This run uses the IHP SG13G2 PDK with a modified .lib file. The gates' delay, capacitance and power values were changed, so the results differ from those of the original IHP SG13G2. The other PDK files (.lef, .gds, wire RC) are unchanged.

[config.mk]
export PLATFORM = ihp-sg13g2
export DESIGN_NAME = hdmi_marker_ctrl_flat
export DESIGN_NICKNAME = d
export VERILOG_FILES = /design/src/rtl/hdmi_dbg_pkg.sv /design/src/rtl/hdmi_marker_ctrl_if.sv /design/src/rtl/marker_sat_alu.sv /design/src/rtl/hdmi_marker_ctrl.sv /design/src/flat_wrapper.sv
export SDC_FILE = /design/constraint.sdc
export NUM_CORES = 1
export LEC_CHECK = 0
export CORE_MARGIN = 20
export CORE_UTILIZATION = 50
export CTS_CLUSTER_SIZE = 8
export DETAILED_ROUTE_END_ITERATION = 10
export DONT_BUFFER_PORTS = 1
export GPL_TIMING_DRIVEN = 0
export LIB_FILES = /design/modified/sg13g2_stdcell_typ_1p20V_25C.lib
export MAX_ROUTING_LAYER = Metal4
export PLACE_DENSITY = 0.68
export SYNTH_ARGS = -nofsm -noshare
export SYNTH_HDL_FRONTEND = slang
export SYNTH_SLANG_ARGS = --single-unit
export TNS_END_PERCENT = 10
[constraint.sdc]
create_clock -name clk -period 2.9 [get_ports clk]
set_input_delay 0.58 -clock clk [delete_from_list [all_inputs] [get_ports clk]]
set_output_delay 0.58 -clock clk [all_outputs]
set_load 0.05 [all_outputs]
[src/rtl/hdmi_dbg_pkg.sv]
// hdmi_dbg_pkg
// Shared constants for the HDMI debug pattern generator and marker controller:
// command opcodes, FSM state encoding, raster timing/active-window constants and
// the saturating clamp helper used by the marker arithmetic.
// Ports: none (package).

package hdmi_dbg_pkg;

    // Marker command opcodes
    typedef enum logic [2:0] {
        OpNop    = 3'd0,
        OpLeft   = 3'd1,
        OpRight  = 3'd2,
        OpUp     = 3'd3,
        OpDown   = 3'd4,
        OpSet    = 3'd5,
        OpCenter = 3'd6
    } op_e;

    // Marker controller FSM
    typedef enum logic {
        StIdle = 1'b0,
        StExec = 1'b1
    } ctrl_state_e;

    // Raster timing of the pattern generator
    localparam int unsigned HTotal     = 800;
    localparam int unsigned VTotal     = 525;
    localparam int unsigned ColActMin  = 144;
    localparam int unsigned ColActMax  = 783;
    localparam int unsigned LineActMin = 36;
    localparam int unsigned LineActMax = 515;
    localparam int unsigned ColCenter  = 464;
    localparam int unsigned LineCenter = 276;

    // Clamp a signed 17-bit intermediate into [lo, hi]; bounds are always positive.
    function automatic logic [15:0] sat17(logic signed [16:0] v,
                                          logic signed [16:0] lo,
                                          logic signed [16:0] hi);
        logic signed [16:0] r;
        if (v < lo) begin
            r = lo;
        end else if (v > hi) begin
            r = hi;
        end else begin
            r = v;
        end
        return r[15:0];
    endfunction

endpackage

[src/rtl/hdmi_marker_ctrl_if.sv]
// hdmi_marker_ctrl_if
// Command bus between the two marker requesters and the marker controller.
// Signals:
//   req_valid  [1:0]  per-requester command valid
//   req_cmd0/1 [2:0]  opcode (see hdmi_dbg_pkg::op_e)
//   req_step0/1 [7:0] step for relative moves
//   req_col0/1, req_line0/1 [15:0] absolute target for SET
//   req_ready  [1:0]  one-cycle acknowledge per requester
// Modports: master (requester side), slave (controller side).

interface hdmi_marker_ctrl_if;

    logic [1:0]  req_valid;
    logic [2:0]  req_cmd0;
    logic [2:0]  req_cmd1;
    logic [7:0]  req_step0;
    logic [7:0]  req_step1;
    logic [15:0] req_col0;
    logic [15:0] req_col1;
    logic [15:0] req_line0;
    logic [15:0] req_line1;
    logic [1:0]  req_ready;

    modport master (
        output req_valid, req_cmd0, req_cmd1, req_step0, req_step1,
               req_col0, req_col1, req_line0, req_line1,
        input  req_ready
    );

    modport slave (
        input  req_valid, req_cmd0, req_cmd1, req_step0, req_step1,
               req_col0, req_col1, req_line0, req_line1,
        output req_ready
    );

endinterface

[src/rtl/marker_sat_alu.sv]
// marker_sat_alu
// Combinational saturating update of one marker axis.
// Ports:
//   i_dec    subtract step, clamp at MinVal
//   i_inc    add step, clamp at MaxVal
//   i_set    load i_abs clamped into [MinVal, MaxVal]
//   i_center load RstVal
//   i_cur    current shadow value
//   i_step   relative step
//   i_abs    absolute target
//   o_nxt    next shadow value (i_cur when no operation selected)

module marker_sat_alu
    import hdmi_dbg_pkg::*;
#(
    parameter int unsigned MinVal = 144,
    parameter int unsigned MaxVal = 783,
    parameter int unsigned RstVal = 464
) (
    input  logic        i_dec,
    input  logic        i_inc,
    input  logic        i_set,
    input  logic        i_center,
    input  logic [15:0] i_cur,
    input  logic [7:0]  i_step,
    input  logic [15:0] i_abs,
    output logic [15:0] o_nxt
);

    localparam logic signed [16:0] LimMin = 17'(MinVal);
    localparam logic signed [16:0] LimMax = 17'(MaxVal);

    logic signed [16:0] w_cur;
    logic signed [16:0] w_step;
    logic signed [16:0] w_abs;
    logic signed [16:0] w_sum;
    logic signed [16:0] w_diff;

    assign w_cur  = signed'({1'b0, i_cur});
    assign w_step = signed'({9'd0, i_step});
    assign w_abs  = signed'({1'b0, i_abs});
    assign w_sum  = w_cur + w_step;
    assign w_diff = w_cur - w_step;

    always_comb begin
        o_nxt = i_cur;
        if (i_center) begin
            o_nxt = 16'(RstVal);
        end else if (i_set) begin
            o_nxt = sat17(w_abs, LimMin, LimMax);
        end else if (i_dec) begin
            o_nxt = sat17(w_diff, LimMin, LimMax);
        end else if (i_inc) begin
            o_nxt = sat17(w_sum, LimMin, LimMax);
        end
    end

endmodule

[src/rtl/hdmi_marker_ctrl.sv]
// hdmi_marker_ctrl
// Marker-position controller: round-robin arbitration of two requesters, saturating
// update of a shadow position, and tear-free commit of the shadow to colom/Line on
// the falling edge of VSync.
// Ports:
//   clk, rstn    pixel clock, async active-low reset
//   vsync_in     generator VSync (active low)
//   freeze       blocks commits while high
//   req_if       command bus (slave modport)
//   colom, Line  committed marker position
//   dirty        shadow differs from committed, commit pending
//   commit       one-cycle pulse per commit
//   commit_cnt   wrapping commit counter

module hdmi_marker_ctrl
    import hdmi_dbg_pkg::*;
#(
    parameter int unsigned COL_MIN  = ColActMin,
    parameter int unsigned COL_MAX  = ColActMax,
    parameter int unsigned LINE_MIN = LineActMin,
    parameter int unsigned LINE_MAX = LineActMax,
    parameter int unsigned COL_RST  = ColCenter,
    parameter int unsigned LINE_RST = LineCenter
) (
    input  logic                clk,
    input  logic                rstn,
    input  logic                vsync_in,
    input  logic                freeze,
    hdmi_marker_ctrl_if.slave   req_if,
    output logic [15:0]         colom,
    output logic [15:0]         Line,
    output logic                dirty,
    output logic                commit,
    output logic [15:0]         commit_cnt
);

    ctrl_state_e r_state;
    ctrl_state_e w_state_d;
    logic        r_grant;
    logic        w_grant_d;
    logic        r_last;
    logic        w_last_d;
    logic [1:0]  w_ready;

    logic        r_vsync;
    logic [15:0] r_sh_col;
    logic [15:0] r_sh_line;
    logic [15:0] r_col;
    logic [15:0] r_line;
    logic [15:0] r_cnt;
    logic        r_dirty;
    logic        r_commit;

    logic        w_exec;
    logic [2:0]  w_cmd;
    logic [7:0]  w_step;
    logic [15:0] w_abs_col;
    logic [15:0] w_abs_line;
    logic [15:0] w_col_nxt;
    logic [15:0] w_line_nxt;
    logic        w_vsync_fall;
    logic        w_commit;
    logic [15:0] w_com_col_d;
    logic [15:0] w_com_line_d;
    logic        w_dirty_d;

    // FSM / arbiter next state
    always_comb begin
        w_state_d = r_state;
        w_grant_d = r_grant;
        w_last_d  = r_last;
        w_ready   = 2'b00;
        unique case (r_state)
            StIdle: begin
                if (|req_if.req_valid) begin
                    // On a tie the requester not served last wins
                    w_grant_d = (&req_if.req_valid) ? ~r_last : req_if.req_valid[1];
                    w_last_d  = w_grant_d;
                    w_state_d = StExec;
                end
            end
            StExec: begin
                w_ready[r_grant] = 1'b1;
                w_state_d        = StIdle;
            end
        endcase
    end

    assign req_if.req_ready = w_ready;

    always_ff @(posedge clk or negedge rstn) begin
        if (!rstn) begin
            r_state <= StIdle;
            r_grant <= 1'b0;
            r_last  <= 1'b1;
        end else begin
            r_state <= w_state_d;
            r_grant <= w_grant_d;
            r_last  <= w_last_d;
        end
    end

    // Granted command fields, sampled during EXEC
    assign w_exec     = (r_state == StExec);
    assign w_cmd      = r_grant ? req_if.req_cmd1  : req_if.req_cmd0;
    assign w_step     = r_grant ? req_if.req_step1 : req_if.req_step0;
    assign w_abs_col  = r_grant ? req_if.req_col1  : req_if.req_col0;
    assign w_abs_line = r_grant ? req_if.req_line1 : req_if.req_line0;

    marker_sat_alu #(
        .MinVal (COL_MIN),
        .MaxVal (COL_MAX),
        .RstVal (COL_RST)
    ) u_alu_col (
        .i_dec    (w_cmd == OpLeft),
        .i_inc    (w_cmd == OpRight),
        .i_set    (w_cmd == OpSet),
        .i_center (w_cmd == OpCenter),
        .i_cur    (r_sh_col),
        .i_step   (w_step),
        .i_abs    (w_abs_col),
        .o_nxt    (w_col_nxt)
    );

    marker_sat_alu #(
        .MinVal (LINE_MIN),
        .MaxVal (LINE_MAX),
        .RstVal (LINE_RST)
    ) u_alu_line (
        .i_dec    (w_cmd == OpUp),
        .i_inc    (w_cmd == OpDown),
        .i_set    (w_cmd == OpSet),
        .i_center (w_cmd == OpCenter),
        .i_cur    (r_sh_line),
        .i_step   (w_step),
        .i_abs    (w_abs_line),
        .o_nxt    (w_line_nxt)
    );

    // Commit logic: a commit in the same cycle as EXEC takes the pre-update shadow
    assign w_vsync_fall = r_vsync & ~vsync_in;
    assign w_commit     = w_vsync_fall & r_dirty & ~freeze;
    assign w_com_col_d  = w_commit ? r_sh_col  : r_col;
    assign w_com_line_d = w_commit ? r_sh_line : r_line;

    always_comb begin
        w_dirty_d = r_dirty;
        if (w_exec && ((w_col_nxt != w_com_col_d) || (w_line_nxt != w_com_line_d))) begin
            w_dirty_d = 1'b1;
        end else if (w_commit) begin
            w_dirty_d = 1'b0;
        end
    end

    always_ff @(posedge clk or negedge rstn) begin
        if (!rstn) begin
            r_vsync   <= 1'b1;
            r_sh_col  <= 16'(COL_RST);
            r_sh_line <= 16'(LINE_RST);
            r_col     <= 16'(COL_RST);
            r_line    <= 16'(LINE_RST);
            r_cnt     <= 16'd0;
            r_dirty   <= 1'b0;
            r_commit  <= 1'b0;
        end else begin
            r_vsync  <= vsync_in;
            r_dirty  <= w_dirty_d;
            r_commit <= w_commit;
            r_col    <= w_com_col_d;
            r_line   <= w_com_line_d;
            if (w_commit) begin
                r_cnt <= r_cnt + 16'd1;
            end
            if (w_exec) begin
                r_sh_col  <= w_col_nxt;
                r_sh_line <= w_line_nxt;
            end
        end
    end

    assign colom      = r_col;
    assign Line       = r_line;
    assign dirty      = r_dirty;
    assign commit     = r_commit;
    assign commit_cnt = r_cnt;

endmodule

[src/flat_wrapper.sv]
// flat-port wrapper written by rule: the top's interface ports become plain ports
module hdmi_marker_ctrl_flat import hdmi_dbg_pkg::*;
#(
    parameter int unsigned COL_MIN  = ColActMin,
    parameter int unsigned COL_MAX  = ColActMax,
    parameter int unsigned LINE_MIN = LineActMin,
    parameter int unsigned LINE_MAX = LineActMax,
    parameter int unsigned COL_RST  = ColCenter,
    parameter int unsigned LINE_RST = LineCenter
)
  (clk, rstn, vsync_in, freeze, colom, Line, dirty, commit, commit_cnt, req_if_req_valid, req_if_req_cmd0, req_if_req_cmd1, req_if_req_step0, req_if_req_step1, req_if_req_col0, req_if_req_col1, req_if_req_line0, req_if_req_line1, req_if_req_ready);
  hdmi_marker_ctrl_if req_if_i ();
  input  logic clk;
  input  logic rstn;
  input  logic vsync_in;
  input  logic freeze;
  output logic [15:0] colom;
  output logic [15:0] Line;
  output logic dirty;
  output logic commit;
  output logic [15:0] commit_cnt;
  input wire logic [$bits(req_if_i.req_valid)-1:0] req_if_req_valid;
  input wire logic [$bits(req_if_i.req_cmd0)-1:0] req_if_req_cmd0;
  input wire logic [$bits(req_if_i.req_cmd1)-1:0] req_if_req_cmd1;
  input wire logic [$bits(req_if_i.req_step0)-1:0] req_if_req_step0;
  input wire logic [$bits(req_if_i.req_step1)-1:0] req_if_req_step1;
  input wire logic [$bits(req_if_i.req_col0)-1:0] req_if_req_col0;
  input wire logic [$bits(req_if_i.req_col1)-1:0] req_if_req_col1;
  input wire logic [$bits(req_if_i.req_line0)-1:0] req_if_req_line0;
  input wire logic [$bits(req_if_i.req_line1)-1:0] req_if_req_line1;
  output wire logic [$bits(req_if_i.req_ready)-1:0] req_if_req_ready;
  assign req_if_i.req_valid = req_if_req_valid;
  assign req_if_i.req_cmd0 = req_if_req_cmd0;
  assign req_if_i.req_cmd1 = req_if_req_cmd1;
  assign req_if_i.req_step0 = req_if_req_step0;
  assign req_if_i.req_step1 = req_if_req_step1;
  assign req_if_i.req_col0 = req_if_req_col0;
  assign req_if_i.req_col1 = req_if_req_col1;
  assign req_if_i.req_line0 = req_if_req_line0;
  assign req_if_i.req_line1 = req_if_req_line1;
  assign req_if_req_ready = req_if_i.req_ready;
  hdmi_marker_ctrl #(.COL_MIN(COL_MIN), .COL_MAX(COL_MAX), .LINE_MIN(LINE_MIN), .LINE_MAX(LINE_MAX), .COL_RST(COL_RST), .LINE_RST(LINE_RST)) u_core (.clk(clk), .rstn(rstn), .vsync_in(vsync_in), .freeze(freeze), .req_if(req_if_i), .colom(colom), .Line(Line), .dirty(dirty), .commit(commit), .commit_cnt(commit_cnt));
endmodule
[ihp-sg13g2_excerpts/config.mk]
# From ihp-sg13g2/config.mk (excerpt)
# The design's config.mk overrides what is set with ?=.
export DONT_USE_CELLS += \
sg13g2_lgcp_1 \
sg13g2_sighold \
sg13g2_slgcp_1 \
sg13g2_dfrbp_2
export IO_PLACER_V ?= Metal2
export IO_PLACER_H ?= Metal3
export MIN_ROUTING_LAYER    ?= Metal2
export MAX_ROUTING_LAYER    ?= Metal5
[ihp-sg13g2_excerpts/tech.lef]
# From ihp-sg13g2/lef/sg13g2_tech.lef (excerpt)
LAYER Metal1
  TYPE ROUTING ;
  DIRECTION HORIZONTAL ;
  PITCH 0.42 ;
  WIDTH 0.16 ;
END Metal1
LAYER Metal2
  TYPE ROUTING ;
  DIRECTION VERTICAL ;
  PITCH 0.48 ;
  WIDTH 0.20 ;
END Metal2
LAYER Metal3
  TYPE ROUTING ;
  DIRECTION HORIZONTAL ;
  PITCH 0.42 ;
  WIDTH 0.20 ;
END Metal3
LAYER Metal4
  TYPE ROUTING ;
  DIRECTION VERTICAL ;
  PITCH 0.48 ;
  WIDTH 0.20 ;
END Metal4
LAYER Metal5
  TYPE ROUTING ;
  DIRECTION HORIZONTAL ;
  PITCH 0.42 ;
  WIDTH 0.20 ;
END Metal5
# From ihp-sg13g2/lef/sg13g2_stdcell.lef (excerpt)
SITE CoreSite
  CLASS CORE ;
  SIZE 0.48 BY 3.78 ;
END CoreSite
[ihp-sg13g2_excerpts/setRC.tcl]
# From ihp-sg13g2/setRC.tcl (excerpt)
# kohm/um and pF/um, for estimates until the routed wires are extracted.
set_layer_rc -layer Metal2 -resistance 2.53519E-03 -capacitance 1.69121E-04
set_layer_rc -layer Metal3 -resistance 1.54329E-03 -capacitance 1.82832E-04
set_layer_rc -layer Metal4 -resistance 6.31424E-04 -capacitance 1.66454E-04
set_layer_rc -layer Metal5 -resistance 6.84051E-04 -capacitance 8.57431E-05
set_wire_rc -signal -resistance 2.07259E-03 -capacitance 1.73072E-04
set_wire_rc -clock -resistance 2.48603E-03 -capacitance 1.44812E-04
[ihp-sg13g2_excerpts/modified/cells.lib]
/* Modified .lib (not the original IHP SG13G2 values) */
/* Excerpt of the modified library that the flow read. Cells: for some kinds of gate, the type with
   the most instances after synthesis (run 1). It also covers part of the worst setup path after
   layout (run 1). Some of that path's arcs have their delay table, with only the index points near
   the path's slews and loads. Where several tables fit an arc's edges, the slowest sets its delay;
   tables that set no delay on this path are left out. The other tables are samples, cut to their
   first index points. Everything else is left out. */
/* /design/modified/sg13g2_stdcell_typ_1p20V_25C.lib (modified) */
library (sg13g2_stdcell_typ_1p20V_25C) {
  delay_model : table_lookup;
  capacitive_load_unit (1,pf);
  leakage_power_unit : "1pW";
  time_unit : "1ns";
  voltage_unit : "1V";
  nom_voltage : 1.2;
  power_lut_template (POWER_7x7ds1) {
    variable_1 : input_transition_time;
    variable_2 : total_output_net_capacitance;
  }
  lu_table_template (TIMING_DELAY_7x7ds1) {
    variable_1 : input_net_transition;
    variable_2 : total_output_net_capacitance;
  }
  power_lut_template (passive_POWER_7x1ds1) {
    variable_1 : input_transition_time;
  }
  cell (sg13g2_a21o_1) {
    area : 12.7008;
    pin (X) {
      direction : "output";
      function : "((A1*A2)+B1)";
      max_capacitance : 0.3;
      timing () {
        related_pin : "A1";
        timing_sense : positive_unate;
        timing_type : combinational;
        when : "!B1";
        cell_rise (TIMING_DELAY_7x7ds1) {
          index_1 ("0.0186, 0.0966, 0.174");
          index_2 ("0.001, 0.0234, 0.039");
          values ( \
            "0.0654226, 0.122683, 0.158333", \
            "0.0944808, 0.151842, 0.187475", \
            "0.115074, 0.173345, 0.209006" \
          );
        }
      }
    }
    pin (A1) {
      direction : "input";
      capacitance : 0.00277193;
      rise_capacitance : 0.00276418;
      fall_capacitance : 0.00277969;
    }
    pin (A2) {
      direction : "input";
      capacitance : 0.00286349;
      rise_capacitance : 0.00290842;
      fall_capacitance : 0.00281855;
    }
    pin (B1) {
      direction : "input";
      capacitance : 0.00268426;
      rise_capacitance : 0.00274988;
      fall_capacitance : 0.00261866;
    }
  }
  cell (sg13g2_a21oi_1) {
    area : 9.072;
    cell_leakage_power : 104.174;
    pin (Y) {
      direction : "output";
      function : "!((A1*A2)+B1)";
      max_capacitance : 0.3;
    }
    pin (A1) {
      direction : "input";
      capacitance : 0.0030742;
      rise_capacitance : 0.00304564;
      fall_capacitance : 0.00310276;
    }
    pin (A2) {
      direction : "input";
      capacitance : 0.00311048;
      rise_capacitance : 0.00315774;
      fall_capacitance : 0.00306322;
    }
    pin (B1) {
      direction : "input";
      capacitance : 0.00293586;
      rise_capacitance : 0.00300778;
      fall_capacitance : 0.00286395;
    }
  }
  cell (sg13g2_and2_1) {
    area : 9.072;
    cell_leakage_power : 143.114;
    pin (X) {
      direction : "output";
      function : "(A*B)";
      max_capacitance : 0.3;
      timing () {
        related_pin : "A";
        timing_sense : positive_unate;
        timing_type : combinational;
        cell_rise (TIMING_DELAY_7x7ds1) {
          index_1 ("0.0186, 0.0966");
          index_2 ("0.001, 0.0234, 0.039");
          values ( \
            "0.0895016, 0.182361, 0.24136", \
            "0.132958, 0.227131, 0.286027" \
          );
        }
      }
    }
    pin (A) {
      direction : "input";
      capacitance : 0.00185607;
      rise_capacitance : 0.00185739;
      fall_capacitance : 0.00185474;
    }
    pin (B) {
      direction : "input";
      capacitance : 0.00185137;
      rise_capacitance : 0.00189033;
      fall_capacitance : 0.0018124;
    }
  }
  cell (sg13g2_buf_1) {
    area : 7.2576;
    cell_leakage_power : 83.8409;
    pin (X) {
      direction : "output";
      function : "A";
      max_capacitance : 0.3;
    }
    pin (A) {
      direction : "input";
      capacitance : 0.00192388;
      rise_capacitance : 0.00194882;
      fall_capacitance : 0.00189894;
    }
  }
  cell (sg13g2_buf_8) {
    area : 23.5872;
    pin (X) {
      direction : "output";
      function : "A";
      max_capacitance : 2.4;
      timing () {
        related_pin : "A";
        timing_sense : positive_unate;
        timing_type : combinational;
        cell_rise (TIMING_DELAY_7x7ds1) {
          index_1 ("0.0186, 0.0966");
          index_2 ("0.001, 0.1872");
          values ( \
            "0.0581052, 0.133859", \
            "0.0974256, 0.174403" \
          );
        }
      }
    }
    pin (A) {
      direction : "input";
      capacitance : 0.00728091;
      rise_capacitance : 0.00740252;
      fall_capacitance : 0.00715931;
    }
  }
  cell (sg13g2_dfrbpq_1) {
    area : 48.9888;
    cell_leakage_power : 571.778;
    pin (Q) {
      direction : "output";
      function : "IQ";
      max_capacitance : 0.3;
    }
    pin (CLK) {
      direction : "input";
      capacitance : 0.00218805;
      rise_capacitance : 0.00234579;
      fall_capacitance : 0.00200402;
      internal_power () {
        rise_power (passive_POWER_7x1ds1) {
          index_1 ("0.0186, 0.0966, 0.174");
          values ( \
            "0.0107154, 0.0103407, 0.0103663" \
          );
        }
      }
    }
    pin (D) {
      direction : "input";
      capacitance : 0.0011215;
      rise_capacitance : 0.00111353;
      fall_capacitance : 0.00112948;
    }
    pin (RESET_B) {
      direction : "input";
      capacitance : 0.00401846;
      rise_capacitance : 0.00402631;
      fall_capacitance : 0.00401192;
    }
    ff (IQ,IQN) {
      clear : "RESET_B'";
      clocked_on : "CLK";
      next_state : "D";
    }
  }
  cell (sg13g2_dfrbpq_2) {
    area : 50.8032;
    pin (Q) {
      direction : "output";
      function : "IQ";
      max_capacitance : 0.6;
      timing () {
        related_pin : "CLK";
        timing_sense : non_unate;
        timing_type : rising_edge;
        cell_fall (TIMING_DELAY_7x7ds1) {
          index_1 ("0.0186, 0.0966");
          index_2 ("0.001, 0.0468");
          values ( \
            "0.208495, 0.286461", \
            "0.255466, 0.333343" \
          );
        }
      }
    }
    pin (CLK) {
      direction : "input";
      capacitance : 0.00219546;
      rise_capacitance : 0.00235347;
      fall_capacitance : 0.00201111;
    }
    pin (D) {
      direction : "input";
      capacitance : 0.00112439;
      rise_capacitance : 0.00111653;
      fall_capacitance : 0.00113226;
    }
    pin (RESET_B) {
      direction : "input";
      capacitance : 0.00405327;
      rise_capacitance : 0.00406145;
      fall_capacitance : 0.00404645;
    }
    ff (IQ,IQN) {
      clear : "RESET_B'";
      clocked_on : "CLK";
      next_state : "D";
    }
  }
  cell (sg13g2_inv_1) {
    area : 5.4432;
    cell_leakage_power : 74.9738;
    pin (Y) {
      direction : "output";
      function : "!(A)";
      max_capacitance : 0.3;
      timing () {
        related_pin : "A";
        timing_sense : negative_unate;
        timing_type : combinational;
        cell_rise (TIMING_DELAY_7x7ds1) {
          index_1 ("0.0186, 0.0966");
          index_2 ("0.001, 0.0234");
          values ( \
            "0.0217986, 0.0899907", \
            "0.0422234, 0.135022" \
          );
        }
      }
    }
    pin (A) {
      direction : "input";
      capacitance : 0.00209324;
      rise_capacitance : 0.00213102;
      fall_capacitance : 0.00205547;
    }
  }
  cell (sg13g2_mux2_1) {
    area : 18.144;
    cell_leakage_power : 288.217;
    pin (X) {
      direction : "output";
      function : "(!S*A0)+(S*A1)";
      max_capacitance : 0.3;
      timing () {
        related_pin : "A0";
        timing_sense : positive_unate;
        timing_type : combinational;
        cell_rise (TIMING_DELAY_7x7ds1) {
          index_1 ("0.0186, 0.0966");
          index_2 ("0.001, 0.0234, 0.039");
          values ( \
            "0.0692086, 0.131073, 0.169959", \
            "0.100319, 0.162475, 0.201445" \
          );
        }
      }
    }
    pin (A0) {
      direction : "input";
      capacitance : 0.00211322;
      rise_capacitance : 0.00214549;
      fall_capacitance : 0.00208094;
    }
    pin (A1) {
      direction : "input";
      capacitance : 0.0021923;
      rise_capacitance : 0.00222444;
      fall_capacitance : 0.00216016;
    }
    pin (S) {
      direction : "input";
      capacitance : 0.00383824;
      rise_capacitance : 0.00387341;
      fall_capacitance : 0.00380306;
    }
  }
  cell (sg13g2_nand2_1) {
    area : 7.2576;
    cell_leakage_power : 58.4968;
    pin (Y) {
      direction : "output";
      function : "!(A*B)";
      max_capacitance : 0.3;
      internal_power () {
        related_pin : "B";
        rise_power (POWER_7x7ds1) {
          index_1 ("0.0186, 0.0966");
          index_2 ("0.001, 0.0234");
          values ( \
            "0.00214833, 0.00231082", \
            "0.00198032, 0.00216089" \
          );
        }
      }
    }
    pin (A) {
      direction : "input";
      capacitance : 0.00297251;
      rise_capacitance : 0.00301547;
      fall_capacitance : 0.00292955;
    }
    pin (B) {
      direction : "input";
      capacitance : 0.00306746;
      rise_capacitance : 0.00318891;
      fall_capacitance : 0.00294601;
    }
  }
  cell (sg13g2_nand4_1) {
    area : 10.8864;
    pin (Y) {
      direction : "output";
      function : "!(A*B*C*D)";
      max_capacitance : 0.3;
      timing () {
        related_pin : "B";
        timing_sense : negative_unate;
        timing_type : combinational;
        cell_fall (TIMING_DELAY_7x7ds1) {
          index_1 ("0.0186, 0.0966, 0.174");
          index_2 ("0.001, 0.0234");
          values ( \
            "0.0762088, 0.266642", \
            "0.103902, 0.300911", \
            "0.123624, 0.333407" \
          );
        }
      }
    }
    pin (A) {
      direction : "input";
      capacitance : 0.00295716;
      rise_capacitance : 0.00298954;
      fall_capacitance : 0.00292477;
    }
    pin (B) {
      direction : "input";
      capacitance : 0.00310065;
      rise_capacitance : 0.00320019;
      fall_capacitance : 0.0030011;
    }
    pin (C) {
      direction : "input";
      capacitance : 0.00311994;
      rise_capacitance : 0.00323257;
      fall_capacitance : 0.00300731;
    }
    pin (D) {
      direction : "input";
      capacitance : 0.00308932;
      rise_capacitance : 0.00321491;
      fall_capacitance : 0.00296374;
    }
  }
  cell (sg13g2_nor2_1) {
    area : 7.2576;
    cell_leakage_power : 124.385;
    pin (Y) {
      direction : "output";
      function : "!(A+B)";
      max_capacitance : 0.3;
    }
    pin (A) {
      direction : "input";
      capacitance : 0.00246295;
      rise_capacitance : 0.00243987;
      fall_capacitance : 0.00248604;
    }
    pin (B) {
      direction : "input";
      capacitance : 0.00236444;
      rise_capacitance : 0.00242414;
      fall_capacitance : 0.00230473;
    }
  }
  cell (sg13g2_nor4_2) {
    area : 21.7728;
    pin (Y) {
      direction : "output";
      function : "!(A+B+C+D)";
      max_capacitance : 0.6;
      timing () {
        related_pin : "C";
        timing_sense : negative_unate;
        timing_type : combinational;
        cell_rise (TIMING_DELAY_7x7ds1) {
          index_1 ("0.0966, 0.174, 0.3294");
          index_2 ("0.001, 0.0468");
          values ( \
            "0.092132, 0.314103", \
            "0.104864, 0.333534", \
            "0.123126, 0.372905" \
          );
        }
      }
    }
    pin (A) {
      direction : "input";
      capacitance : 0.00466469;
      rise_capacitance : 0.0046108;
      fall_capacitance : 0.00471857;
    }
    pin (B) {
      direction : "input";
      capacitance : 0.0046309;
      rise_capacitance : 0.00461685;
      fall_capacitance : 0.00464495;
    }
    pin (C) {
      direction : "input";
      capacitance : 0.00459437;
      rise_capacitance : 0.00461712;
      fall_capacitance : 0.00457162;
    }
    pin (D) {
      direction : "input";
      capacitance : 0.00448252;
      rise_capacitance : 0.00463213;
      fall_capacitance : 0.0043329;
    }
  }
  cell (sg13g2_o21ai_1) {
    area : 9.072;
    cell_leakage_power : 87.3816;
    pin (Y) {
      direction : "output";
      function : "!((A1+A2)*B1)";
      max_capacitance : 0.3;
      timing () {
        related_pin : "A1";
        timing_sense : negative_unate;
        timing_type : combinational;
        cell_rise (TIMING_DELAY_7x7ds1) {
          index_1 ("0.0186, 0.0966");
          index_2 ("0.001, 0.0234, 0.039");
          values ( \
            "0.0675099, 0.225863, 0.334294", \
            "0.0963018, 0.258592, 0.367309" \
          );
        }
      }
      internal_power () {
        related_pin : "B1";
        rise_power (POWER_7x7ds1) {
          index_1 ("0.0186, 0.0966, 0.174");
          index_2 ("0.001, 0.0234, 0.039");
          values ( \
            "0.00132913, 0.00173218, 0.0017262", \
            "0.00120876, 0.00154695, 0.00157753", \
            "0.00132513, 0.00143342, 0.00154043" \
          );
        }
      }
    }
    pin (A1) {
      direction : "input";
      capacitance : 0.0034727;
      rise_capacitance : 0.00356811;
      fall_capacitance : 0.00337729;
    }
    pin (A2) {
      direction : "input";
      capacitance : 0.00344082;
      rise_capacitance : 0.00363337;
      fall_capacitance : 0.00324827;
    }
    pin (B1) {
      direction : "input";
      capacitance : 0.00330592;
      rise_capacitance : 0.00339861;
      fall_capacitance : 0.00321323;
    }
  }
  cell (sg13g2_or2_1) {
    area : 9.072;
    cell_leakage_power : 152.81;
    pin (X) {
      direction : "output";
      function : "(A+B)";
      max_capacitance : 0.3;
      timing () {
        related_pin : "A";
        timing_sense : positive_unate;
        timing_type : combinational;
        cell_rise (TIMING_DELAY_7x7ds1) {
          index_1 ("0.0186, 0.0966, 0.174");
          index_2 ("0.001, 0.0234, 0.039");
          values ( \
            "0.0445297, 0.0966494, 0.130961", \
            "0.073889, 0.126422, 0.160776", \
            "0.0928226, 0.146043, 0.180364" \
          );
        }
      }
    }
    pin (A) {
      direction : "input";
      capacitance : 0.00180219;
      rise_capacitance : 0.00179529;
      fall_capacitance : 0.00180908;
    }
    pin (B) {
      direction : "input";
      capacitance : 0.0016769;
      rise_capacitance : 0.00171474;
      fall_capacitance : 0.00163905;
    }
  }
  cell (sg13g2_xnor2_1) {
    area : 14.5152;
    cell_leakage_power : 153.866;
    pin (Y) {
      direction : "output";
      function : "!(A^B)";
      max_capacitance : 0.3;
      timing () {
        related_pin : "B";
        timing_sense : non_unate;
        timing_type : combinational;
        cell_rise (TIMING_DELAY_7x7ds1) {
          index_1 ("0.0186, 0.0966, 0.174, 0.3294");
          index_2 ("0.001, 0.0234");
          values ( \
            "0.0466686, 0.178408", \
            "0.0746847, 0.214061", \
            "0.0922552, 0.247992", \
            "0.116036, 0.307393" \
          );
        }
      }
    }
    pin (A) {
      direction : "input";
      capacitance : 0.00427256;
      rise_capacitance : 0.00429778;
      fall_capacitance : 0.00424734;
    }
    pin (B) {
      direction : "input";
      capacitance : 0.00386712;
      rise_capacitance : 0.0038833;
      fall_capacitance : 0.00385093;
    }
  }
}
# results with the modified .lib
* Word-level counts from Yosys, hierarchy flattened
Index checks and enable logic that the tools add are counted.
Cells by class: $add $sub $neg 5, $mul 0, divide/modulo/power cells 0, order comparisons 14, equality and inequality tests 8, shifts and indexed selects 0, muxes and demuxes 34, bitwise operators 7, reduce and logical (&&, ||, !) cells 7
Operators by type and width (number):
- 16-bit 2-to-1 mux | 24
- 17-bit by 11-bit > comparator with 1-bit output, second input constant | 4
- 16-bit by 8-bit adder with 17-bit output | 2
- 17-bit by 7-bit < comparator with 1-bit output, second input constant | 2
- 17-bit by 9-bit < comparator with 1-bit output, second input constant | 2
- 16-bit by 8-bit subtractor with 17-bit output | 2
- 16-bit by 10-bit > comparator with 1-bit output, second input constant | 2
- 16-bit != test | 2
- 16-bit by 1-bit adder with 16-bit output, second input constant | 1
- 16-bit by 6-bit < comparator with 1-bit output, second input constant | 1
- 16-bit by 8-bit < comparator with 1-bit output, second input constant | 1
- 3-bit == test, second input constant | 3
- 8-bit 2-to-1 mux | 1
- 3-bit by 2-bit == test with 1-bit output, second input constant | 2
- 1-bit 2-to-1 mux | 5
- 1-bit NOT | 4
- 2-bit AND reduction | 2
- 1-bit AND | 3
- 3-bit by 1-bit == test with 1-bit output, second input constant | 1
- 3-bit 2-to-1 mux | 1
- 1-bit logical AND | 2
- 1-bit by 2-bit < comparator with 1-bit output, second input constant | 1
- 2-bit 2-to-1 mux | 1
- 1-bit case mux with 2 select lines | 1
- other kinds (5) | 5
Word-level totals: flip-flop bits (word level) 86, bits in latches 0, bits in writable memories 0, memory bits (read-only) 0, logic and storage cells 86, memories 0

* Depth between registers and ports, before layout
Gate-level depths: netlist (run 1).
word-level depth 13, mapped depth 21, mapped depth without buffers 15

* Hierarchy
Synthesis (run 1) repeated with hierarchy kept, for this count alone.
Unflattened totals: cells, all modules 1138, area, all modules 15015.1 sq um
Modules (own cells, without submodules):
- hdmi_marker_ctrl | times used 1, cells each 449, area each 8266.0 sq um
- marker_sat_alu at u_core.u_alu_line | times used 1, cells each 378, area each 3697.5 sq um
- marker_sat_alu at u_core.u_alu_col | times used 1, cells each 311, area each 3051.6 sq um

* Worst setup path after synthesis (run 1)
OpenSTA, ideal clock, no wires.
path kind input to register, start in req_if_req_step0[1], end reg u_core.r_dirty, in the netlist u_core.dirty, setup time 159 ps, arrival 2648 ps, data required time 2741 ps, setup slack 93 ps, cell stages on the path 19, path buffers 4, path through mux2_2 > buf_8 > a22oi_1 > buf_8 > a21o_1 > nand3_1 > a221oi_1 > buf_8 > a21o_2 > nand4_1 > nand3b_1 > a21o_1 > buf_8 > nand4_1 > a221oi_1 > xnor2_1 > nand4_1 > nor4_2 > a22oi_1
Between the ends: longest elaborated chain between the ends 13
Ends and longest elaborated chain:
- start, declared | RTL line flat_wrapper.sv:25 | input wire logic [$bits(req_if_i.req_step0)-1:0] req_if_req_step0;
- 8-bit 2-to-1 mux * | RTL line hdmi_marker_ctrl.sv:106 | assign w_step = r_grant ? req_if.req_step1 : req_if.req_step0;
- 16-bit by 8-bit adder with 17-bit output | RTL line marker_sat_alu.sv:42 | assign w_sum = w_cur + w_step;
- 17-bit by 11-bit > comparator with 1-bit output | RTL line hdmi_dbg_pkg.sv:43 | end else if (v > hi) begin
- 16-bit 2-to-1 mux | RTL line hdmi_dbg_pkg.sv:43
- 16-bit 2-to-1 mux | RTL line hdmi_dbg_pkg.sv:41 | if (v < lo) begin
- 16-bit 2-to-1 mux | RTL line marker_sat_alu.sv:53 | end else if (i_inc) begin
- 16-bit 2-to-1 mux | RTL line marker_sat_alu.sv:51 | end else if (i_dec) begin
- 16-bit 2-to-1 mux | RTL line marker_sat_alu.sv:49 | end else if (i_set) begin
- 16-bit 2-to-1 mux | RTL line marker_sat_alu.sv:47 | if (i_center) begin
- 16-bit != test | RTL line hdmi_marker_ctrl.sv:148 | if (w_exec && ((w_col_nxt != w_com_col_d) || (w_line_nxt != w_com_line_d))) begin
- 1-bit logical OR * | RTL line hdmi_marker_ctrl.sv:148
- 1-bit logical AND * | RTL line hdmi_marker_ctrl.sv:148
- 1-bit 2-to-1 mux or 2-bit nonzero test (tied branches)
- end signal, assigned | RTL line hdmi_marker_ctrl.sv:167 | r_dirty <= w_dirty_d;
- end, declared | RTL line hdmi_marker_ctrl.sv:51 | logic r_dirty;
Every way passes the cells marked *; elsewhere a longest branch is shown, timed or not. A chain may end at the register's enable or synchronous reset.

* Worst setup path in the final report (run 1)
start reg u_core.r_grant, end reg u_core.r_dirty, in the netlist u_core.dirty
Between the ends: longest elaborated chain between the ends 13
Ends and longest elaborated chain:
- start, declared | RTL line hdmi_marker_ctrl.sv:39 | logic r_grant;
- start signal, assigned | RTL line hdmi_marker_ctrl.sv:98 | r_grant <= w_grant_d;
- 8-bit 2-to-1 mux | RTL line hdmi_marker_ctrl.sv:106
- 16-bit by 8-bit adder with 17-bit output | RTL line marker_sat_alu.sv:42
- 17-bit by 11-bit > comparator with 1-bit output | RTL line hdmi_dbg_pkg.sv:43
- 16-bit 2-to-1 mux | RTL line hdmi_dbg_pkg.sv:43
- 16-bit 2-to-1 mux | RTL line hdmi_dbg_pkg.sv:41
- 16-bit 2-to-1 mux | RTL line marker_sat_alu.sv:53
- 16-bit 2-to-1 mux | RTL line marker_sat_alu.sv:51
- 16-bit 2-to-1 mux | RTL line marker_sat_alu.sv:49
- 16-bit 2-to-1 mux | RTL line marker_sat_alu.sv:47
- 16-bit != test | RTL line hdmi_marker_ctrl.sv:148
- 1-bit logical OR * | RTL line hdmi_marker_ctrl.sv:148
- 1-bit logical AND * | RTL line hdmi_marker_ctrl.sv:148
- 1-bit 2-to-1 mux or 2-bit nonzero test (tied branches)
Marks and branches as above.

* The excerpt's cells in the synthesized netlist (run 1)
Cells by type:
- nand2_1 | number 147, area of all instances 1066.9 sq um
- o21ai_1 | number 139, area of all instances 1261.0 sq um
- nor2_1 | number 99, area of all instances 718.5 sq um
- dfrbpq_1 | number 86, area of all instances 4213.0 sq um
- a21oi_1 | number 75, area of all instances 680.4 sq um
- buf_1 | number 73, area of all instances 529.8 sq um
- inv_1 | number 53, area of all instances 288.5 sq um
- and2_1 | number 52, area of all instances 471.7 sq um
- xnor2_1 | number 50, area of all instances 725.8 sq um
- mux2_1 | number 40, area of all instances 725.8 sq um
- nand4_1 | number 40, area of all instances 435.5 sq um
- a21o_1 | number 29, area of all instances 368.3 sq um
- or2_1 | number 15, area of all instances 136.1 sq um
- buf_8 | number 8, area of all instances 188.7 sq um
- nor4_2 | number 2, area of all instances 43.5 sq um
- types not in the excerpt (23) | number 346, area of all instances 3921.3 sq um
- total | number 1254, area of all instances 15774.8 sq um

* Slew, load and delay along the final worst setup path (run 1)
Loads are pin plus wire capacitance. Wire resistance can move a delay away from a plain table lookup.
Launch: path kind register to register, launch clock arrival 0.2848 ns
Arc by arc:
- dfrbpq_2 | arc CLK -> Q, edges rise -> fall, input wire delay 0.0000 ns, input slew 0.0296 ns, fanout 2, output load 0.0120 pF, arc delay 0.2338 ns
- buf_8 | arc A -> X, edges fall -> fall, input wire delay 0.0002 ns, input slew 0.0397 ns, fanout 8, output load 0.0491 pF, arc delay 0.0935 ns
- buf_16 | arc A -> X, edges fall -> fall, input wire delay 0.0005 ns, input slew 0.0345 ns, fanout 2, output load 0.0184 pF, arc delay 0.0767 ns
- buf_16 | arc A -> X, edges fall -> fall, input wire delay 0.0002 ns, input slew 0.0208 ns, fanout 5, output load 0.0371 pF, arc delay 0.0733 ns
- buf_16 | arc A -> X, edges fall -> fall, input wire delay 0.0006 ns, input slew 0.0236 ns, fanout 2, output load 0.0216 pF, arc delay 0.0719 ns
- buf_16 | arc A -> X, edges fall -> fall, input wire delay 0.0003 ns, input slew 0.0210 ns, fanout 6, output load 0.0388 pF, arc delay 0.0737 ns
- nor2b_1 | arc B_N -> Y, edges fall -> fall, input wire delay 0.0004 ns, input slew 0.0239 ns, fanout 1, output load 0.0051 pF, arc delay 0.0568 ns
- a221oi_1 | arc A2 -> Y, edges fall -> rise, input wire delay 0.0000 ns, input slew 0.0411 ns, fanout 2, output load 0.0102 pF, arc delay 0.1698 ns
- a21o_1 | arc A2 -> X, edges rise -> rise, input wire delay 0.0001 ns, input slew 0.1538 ns, fanout 2, output load 0.0067 pF, arc delay 0.1247 ns
- nand3_1 | arc A -> Y, edges rise -> fall, input wire delay 0.0000 ns, input slew 0.0366 ns, fanout 2, output load 0.0111 pF, arc delay 0.1204 ns
- buf_1 | arc A -> X, edges fall -> fall, input wire delay 0.0002 ns, input slew 0.1228 ns, fanout 1, output load 0.0078 pF, arc delay 0.1140 ns
- a221oi_1 | arc B2 -> Y, edges fall -> rise, input wire delay 0.0001 ns, input slew 0.0375 ns, fanout 1, output load 0.0030 pF, arc delay 0.1071 ns
- [2 not listed]
- buf_16 | arc A -> X, edges rise -> rise, input wire delay 0.0002 ns, input slew 0.0258 ns, fanout 8, output load 0.0343 pF, arc delay 0.0686 ns
- a21o_2 | arc A1 -> X, edges rise -> rise, input wire delay 0.0003 ns, input slew 0.0234 ns, fanout 3, output load 0.0135 pF, arc delay 0.0888 ns
- nand4_1 | arc D -> Y, edges rise -> fall, input wire delay 0.0002 ns, input slew 0.0362 ns, fanout 1, output load 0.0051 pF, arc delay 0.1303 ns
- nand3b_1 | arc C -> Y, edges fall -> rise, input wire delay 0.0000 ns, input slew 0.1293 ns, fanout 1, output load 0.0039 pF, arc delay 0.0863 ns
- a21o_1 | arc A1 -> X, edges rise -> rise, input wire delay 0.0000 ns, input slew 0.0615 ns, fanout 1, output load 0.0084 pF, arc delay 0.1003 ns
- buf_8 | arc A -> X, edges rise -> rise, input wire delay 0.0001 ns, input slew 0.0390 ns, fanout 6, output load 0.0305 pF, arc delay 0.0802 ns
- nand4_1 | arc B -> Y, edges rise -> fall, input wire delay 0.0008 ns, input slew 0.0298 ns, fanout 1, output load 0.0051 pF, arc delay 0.1156 ns
- a221oi_1 | arc B2 -> Y, edges fall -> rise, input wire delay 0.0000 ns, input slew 0.1218 ns, fanout 2, output load 0.0098 pF, arc delay 0.1805 ns
- xnor2_1 | arc B -> Y, edges rise -> rise, input wire delay 0.0001 ns, input slew 0.1521 ns, fanout 1, output load 0.0158 pF, arc delay 0.1868 ns
- nand4_1 | arc B -> Y, edges rise -> fall, input wire delay 0.0004 ns, input slew 0.1666 ns, fanout 1, output load 0.0109 pF, arc delay 0.2135 ns
- nor4_2 | arc C -> Y, edges fall -> rise, input wire delay 0.0002 ns, input slew 0.1721 ns, fanout 1, output load 0.0070 pF, arc delay 0.1346 ns
- a22oi_1 | arc B2 -> Y, edges rise -> fall, input wire delay 0.0001 ns, input slew 0.1061 ns, fanout 1, output load 0.0028 pF, arc delay 0.0574 ns
End of the path: arrival 3.2492 ns, data required time 3.0347 ns, setup slack -0.2145 ns

# results with the modified .lib
==> results of run 1 <==
==> power breakdown <==
group          switching (uW)  total, uW  internal (uW)
Combinational            2670       4430           1760
Clock                     372       1070            702
Sequential                262       2180           1920
Total                    3310       7690           4380
==> cell type report <==
class	instances	area [um^2]
inverters	54	305
fillers	1763	12400
clock buffers	27	840
flip-flops and latches	86	4220
multi-input cells	992	10200
plain buffers	113	1170
repair buffers	168	1690
==> Yosys cell counts, drive strengths merged <==
library cell | number | area [um^2]
mux2 | 43 | 786
or2 | 15 | 136
and2 | 52 | 472
a22oi | 37 | 401
nand2 | 151 | 1110
a221oi | 50 | 726
dfrbpq | 86 | 4210
a21oi | 76 | 695
o21ai | 139 | 1260
nor2 | 100 | 729
nor3 | 39 | 361
or3 | 2 | 25.4
inv | 54 | 296
nand3b | 7 | 88.9
nand2b | 33 | 299
nand4 | 40 | 435
xor2 | 17 | 247
a21o | 31 | 397
buf | 122 | 1160
and4 | 12 | 174
xnor2 | 50 | 726
or4 | 8 | 116
nor2b | 11 | 99.8
and3 | 10 | 127
nand3 | 47 | 426
nor4 | 22 | 261
==> cell usage in the layout, fill, tap and decap left out, types with 33 or more instances in the layout <==
cell type  instances
buf_1            188
dfrbpq_1          84
o21ai_1          139
nor2_1            95
xnor2_1           50
mux2_1            39
nand2b_1          33
and2_1            51
inv_1             48
a21oi_1           70
nand2_1          140
nand4_1           40
a221oi_1          50
buf_2             52
a22oi_1           37
nand3_1           47
nor3_1            37
==> timing repair <==
item | in CTS | in global routing
pin swaps | 58 | 26
gates resized for setup | 120 | 15
setup buffers | 86 | 18
setup endpoints to repair | 32 | 8
==> registers in the layout, summed over array words and instances, names as in the netlist <==
register	flops
u_core.Line	16
u_core.colom	16
u_core.commit_cnt	16
u_core.r_sh_col	16
u_core.r_sh_line	16
u_core.commit	1
u_core.dirty	1
u_core.r_grant	1
u_core.r_last	1
u_core.r_state	1
u_core.r_vsync	1
==> worst paths after layout <==
kind	start	end	slack (ns)	cells past startpoint
min	vsync_in	u_core.r_vsync	0.35	1
max in group asynchronous	rstn	u_core.r_grant	2.41	0
max	u_core.r_grant	u_core.dirty	-0.21	25
min in group asynchronous	rstn	u_core.commit_cnt[5]	0.42	0
min reg2reg	u_core.r_last	u_core.r_last	0.35	1
max reg2reg	u_core.r_grant	u_core.dirty	-0.21	25
==> per-stage QoR <==
step / utilization / worst slack [ns] / hold slack [ns]
detailed placement: 0.528 / -1.10 / 0.348
global route: 0.599 / -0.351 / 0.316
floorplan: - / 0.0932 / 0.327
CTS: 0.593 / -0.00182 / 0.328
finish: 0.599 / -0.214 / 0.349
global placement: 0.512 / -0.379 / 0.348
==> worst max-delay path, stage by stage (launching register included) <==
cell	delay, ns
dfrbpq_2	0.23
buf_8	0.09
buf_16	0.08
buf_16	0.07
buf_16	0.07
buf_16	0.07
nor2b_1	0.06
a221oi_1	0.17
a21o_1	0.12
nand3_1	0.12
buf_1	0.11
a221oi_1	0.11
buf_2	0.12
buf_8	0.08
buf_16	0.07
a21o_2	0.09
nand4_1	0.13
nand3b_1	0.09
a21o_1	0.10
buf_8	0.08
nand4_1	0.12
a221oi_1	0.18
xnor2_1	0.19
nand4_1	0.21
nor4_2	0.13
a22oi_1	0.06
==> layer usage <==
metal,vias to the layer above,share of wire,global-route usage
Metal1,4864,-,-
Metal2,4844,0.45,0.320
Metal3,706,0.45,0.219
Metal4,0,0.097,0.0117
Metal5,-,0,-
==> logic make-up (layout without fill, tap and decap cells) <==
kind of cell | after synthesis | after routing | synth area share
AOI/OAI and AO/OA | 333 | 333 | 0.221
xor gates and xnor gates | 67 | 67 | 0.0617
buffers and inverters | 176 | 362 | 0.0926
DFF | 86 | 86 | 0.267
muxes | 43 | 43 | 0.0498
and+or+nand+nor | 549 | 549 | 0.308
==> flow_metrics.py, run 1 <==
metrics = {
    "routing": {
        "viasPerCell": 7.23,
        "wl_per_cell_um": 34.1,
        "drc": 0,
        "route.metal3.wl_um": 22200,
        "drt_iter0_drc": 829,
        "wl_metal2_um": 22100,
        "vias": 10400,
        "drt-pass1-iter-count": 8,
        "wl_metal4_um": 4760,
        "wirelength_um": 49000,
        "final_antenna_net_count": 0,
    },
    "sta": {
        "max_freq_mhz": 321,
        "finalHoldViolCount": 0,
        "period_needed_ns": 3.11,
        "fin_tns_setup_ns": -0.482,
        "max-slew-margin-rel": 0.842,
        "fin_crit_sh": 1.07,
        "drv_fanout": 1,
        "setup_viol": 4,
        "rsz0062_at_grt": "true",
        "fin_skew_ns": 0.0165,
        "worst_pin_slew_ns": 0.395,
        "slew_violations": 0,
        "finalWorstSetupSlack_ns": -0.214,
    },
    "layout": {
        "layout.cells.non_filler": 1440,
        "drive_gt1_frac": 0.115,
        "area_growth_pct": 16.9,
        "fin_nets": 1524,
        "antenna_cells": 0,
        "design_area_um2": 18400,
    },
    "yosys": {
        "seq_area_frac_synth": 0.267,
        "synth_area_um2": 15800,
        "syn_inst": 1254,
        "ys_ff_latch": 86,
        "synth_area_per_cell_um2": 12.6,
        "synth_nets": 1346,
        "netlist-cell-type-count": 38,
        "yosysWarningCount": 1,
    },
    "setup_path": {
        "arrival_ns": 3.25,
        "cp-end-kind": "flip-flop",
        "startpoint_type": "flip-flop",
        "criticalPathCategory": "flip-flop to flip-flop",
        "cp_max_fo": 8,
        "cp.required_ns": 3.03,
    },
    "outcome": {
        "violations": "fanout limit, setup timing",
        "status": "complete, but fails checks",
    },
    "pwr": {
        "power_density_nw_per_um2": 417,
        "leakagePower_uw": 0.811,
        "total_power_uw": 7690,
        "vdd_drop_max_v": 0.00991,
    },
    "floorplanning": {
        "fp-row-count": 46,
        "die_area_um2": 47400,
        "die_x_um": 218,
        "initial_core_util": 0.512,
        "core_area_um2": 30800,
        "tap-cell-count": 0,
        "die_y_um": 218,
        "boundaryPins": 144,
    },
    "cts": {
        "cts_inserted_buffers": 17,
        "cts_hold_buffers": 0,
        "clk_latency_ns": 0.30,
        "root_buffer": "buf_8",
        "clk_pin_slew_ns": 0.03,
        "cts_sinks": 86,
        "ctsLongestPathBuffers": 2,
        "cts_tree": "built",
        "ctsHtreeMaxLevel": 4,
    },
    "placement": {
        "place_congestion": 0.744,
        "dpl_cell_area_um2": 16300,
        "numPortBuffers": 0,
        "dp.cells": 1321,
        "dp_hpwl_um": 38400,
    },
    "global_route": {
        "grt_pass1_wl_um": 72600,
        "track_usage": 0.187,
        "first_global_vias": 9861,
        "antenna_found_initial": 0,
        "grt_max_degree": 87,
        "grt_remaining_overflow": 0,
    },
    "flow_run": {
        "cap_violations": 0,
    },
    "worst_hold_path": {
        "min_path_type": "input pin to flip-flop",
    },
}
Note: power is estimated with default switching activity, not from simulation.
==> inputs of run 2 (changes only) <==
--- a/config.mk
+++ b/config.mk
@@ -8,3 +8,3 @@
 export CORE_MARGIN = 20
-export CORE_UTILIZATION = 50
+export CORE_UTILIZATION = 45
 export CTS_CLUSTER_SIZE = 8
@@ -15,3 +15,3 @@
 export MAX_ROUTING_LAYER = Metal4
-export PLACE_DENSITY = 0.68
+export PLACE_DENSITY = 0.7
 export SYNTH_ARGS = -nofsm -noshare
--- a/constraint.sdc
+++ b/constraint.sdc
@@ -3,2 +3,2 @@
 set_output_delay 0.58 -clock clk [all_outputs]
-set_load 0.05 [all_outputs]
+set_load 0.1 [all_outputs]
# results with the modified .lib
==> flow_metrics.py, run 2 (same netlist as run 1, synthesis figures left out) <==
metrics = {
    "worst_hold_path": {
        "holdPathEnd": "u_core.r_vsync",
        "min_from": "vsync_in",
        "min_path_cells": 1,
        "min_path_type": "input pin to flip-flop",
    },
    "cts": {
        "cts_sinks": 86,
        "ctsLongestPathBuffers": 2,
        "clk_pin_slew_ns": 0.03,
        "clk_latency_ns": 0.29,
        "cts_hold_buffers": 0,
        "root_buffer": "buf_8",
        "ctsHtreeMaxLevel": 4,
        "cts_inserted_buffers": 17,
        "cts_tree": "built",
    },
    "setup_path": {
        "arrival_ns": 3.22,
        "r2r_start": "u_core.r_grant",
        "startpoint_type": "flip-flop",
        "path_buf_inv": 23,
        "slowest_delay_ns": 0.24,
        "cpMostUsedCell": "buf_1",
        "crit_path_top_delay_cell": "dfrbpq_2",
        "cp.required_ns": 3.03,
        "reg2reg_slack_ns": -0.19,
        "ff2ff_path_depth": 34,
        "cp-end-kind": "flip-flop",
        "r2r-end": "u_core.dirty",
        "cp_max_fo": 8,
        "cp_top_family": "buffers and inverters",
        "criticalPathCategory": "flip-flop to flip-flop",
    },
    "layout": {
        "final_common_cell": "buf_1",
        "final_cell_mix": "buf_1, o21ai_1, nand2_1",
        "fill_cells": 1950,
        "design_area_um2": 18400,
        "area_growth_pct": 16.6,
        "fin_nets": 1528,
        "antenna_cells": 0,
        "drive_gt1_frac": 0.117,
    },
    "global_route": {
        "top_usage_layer": "Metal2",
        "grt_remaining_overflow": 0,
        "antenna_found_initial": 0,
        "use_metal4": 0.00948,
        "first_global_vias": 9987,
        "grt_max_degree": 87,
        "track_usage": 0.176,
        "grt_use_metal2": 0.301,
        "grt_pass1_wl_um": 74200,
        "grtUsagemetal3": 0.208,
    },
    "floorplanning": {
        "initial_core_util": 0.466,
        "fp-row-count": 48,
        "core_area_um2": 33900,
        "tap-cell-count": 0,
        "die_y_um": 227,
        "die_x_um": 227,
        "die_area_um2": 51600,
        "boundaryPins": 144,
    },
    "pwr": {
        "leakagePower_uw": 1.01,
        "vdd_drop_max_v": 0.00708,
        "power_density_nw_per_um2": 435,
    },
    "sta": {
        "period_needed_ns": 3.09,
        "drv_fanout": 1,
        "rsz0062_at_grt": "true",
        "worst_pin_slew_ns": 0.707,
        "slew_violations": 0,
        "setup_viol": 2,
        "whs_ns": 0.339,
        "max_freq_mhz": 324,
        "finalWorstSetupSlack_ns": -0.189,
        "max-slew-margin-rel": 0.718,
        "fin_skew_ns": 0.00468,
        "finalHoldViolCount": 0,
        "fin_crit_sh": 1.07,
    },
    "outcome": {
        "violations": "fanout limit, setup timing",
        "status": "complete, but fails checks",
    },
    "placement": {
        "post-place-ws_ns": -1.21,
        "place_congestion": 0.743,
        "numPortBuffers": 0,
        "dp_hpwl_um": 39400,
        "dpl_cell_area_um2": 16300,
    },
    "routing": {
        "drt-pass1-iter-count": 4,
        "drt_iter0_drc": 834,
        "drc": 0,
        "vias": 10600,
        "wirelength_um": 50000,
        "viasPerCell": 7.34,
        "wl_per_cell_um": 34.7,
        "final_antenna_net_count": 0,
    },
    "flow_run": {
        "cap_violations": 0,
    },
}
[run 2: changes by cell type in the layout (fill, tap and decap cells not counted), sizes merged]
| cell | before | now |
|---|---|---|
| buf | 308 | 312 |
[run 2: layout make-up]
| class | count | area [um^2] | area share |
|---|---|---|---|
| sequential | 86 | 4220 | 0.229 |
| multi-input combinational | 992 | 10200 | 0.556 |
| buffer | 117 | 1170 | 0.0638 |
| timing repair buffer | 168 | 1640 | 0.0890 |
| clock buffer | 27 | 840 | 0.0457 |
| inverter | 54 | 299 | 0.0163 |
[run 2: worst max path at each step]
stage | from | endpoint | cells after the start
3_3_place_gp | req_if_req_step0[1] | u_core.dirty | 20
6_report | u_core.r_grant | u_core.dirty | 34
3_5_place_dp | u_core.r_grant | u_core.dirty | 24
5_1_grt | u_core.r_grant | u_core.dirty | 24
4_1_cts | u_core.r_grant | u_core.dirty | 24
2_1_floorplan | req_if_req_step0[1] | u_core.dirty | 19
[run 2: power by group]
part | switching, uW | internal (uW) | total (uW)
clock | 380 | 703 | 1080
combinational | 2780 | 1760 | 4540
sequential | 453 | 1920 | 2370
total | 3610 | 4390 | 8000
[run 2: through the flow]
stage,total power (uW),util,setup TNS (ns),cells
finish,8000,0.543,-0.275,1444
global route,8420,0.543,-1.01,1444
CTS,7780,0.541,-0.0732,1442
detailed placement,6270,0.480,-17.07,1321
global placement,6110,0.466,-0.488,1254
floorplan,5200,-,0,1254
[run 2: metal layers]
layer   wire length [um]  up-vias
Metal1                 -     4869
Metal3             22700      747
Metal5                 0        -
Metal2             22500     4986
Metal4              4820        0
[run 2: repair_timing]
item,CTS,global route
pin swaps,61,6
resized for setup,103,18
hold endpoints to repair,0,0
endpoints found under the setup margin,36,18
setup buffers,103,2
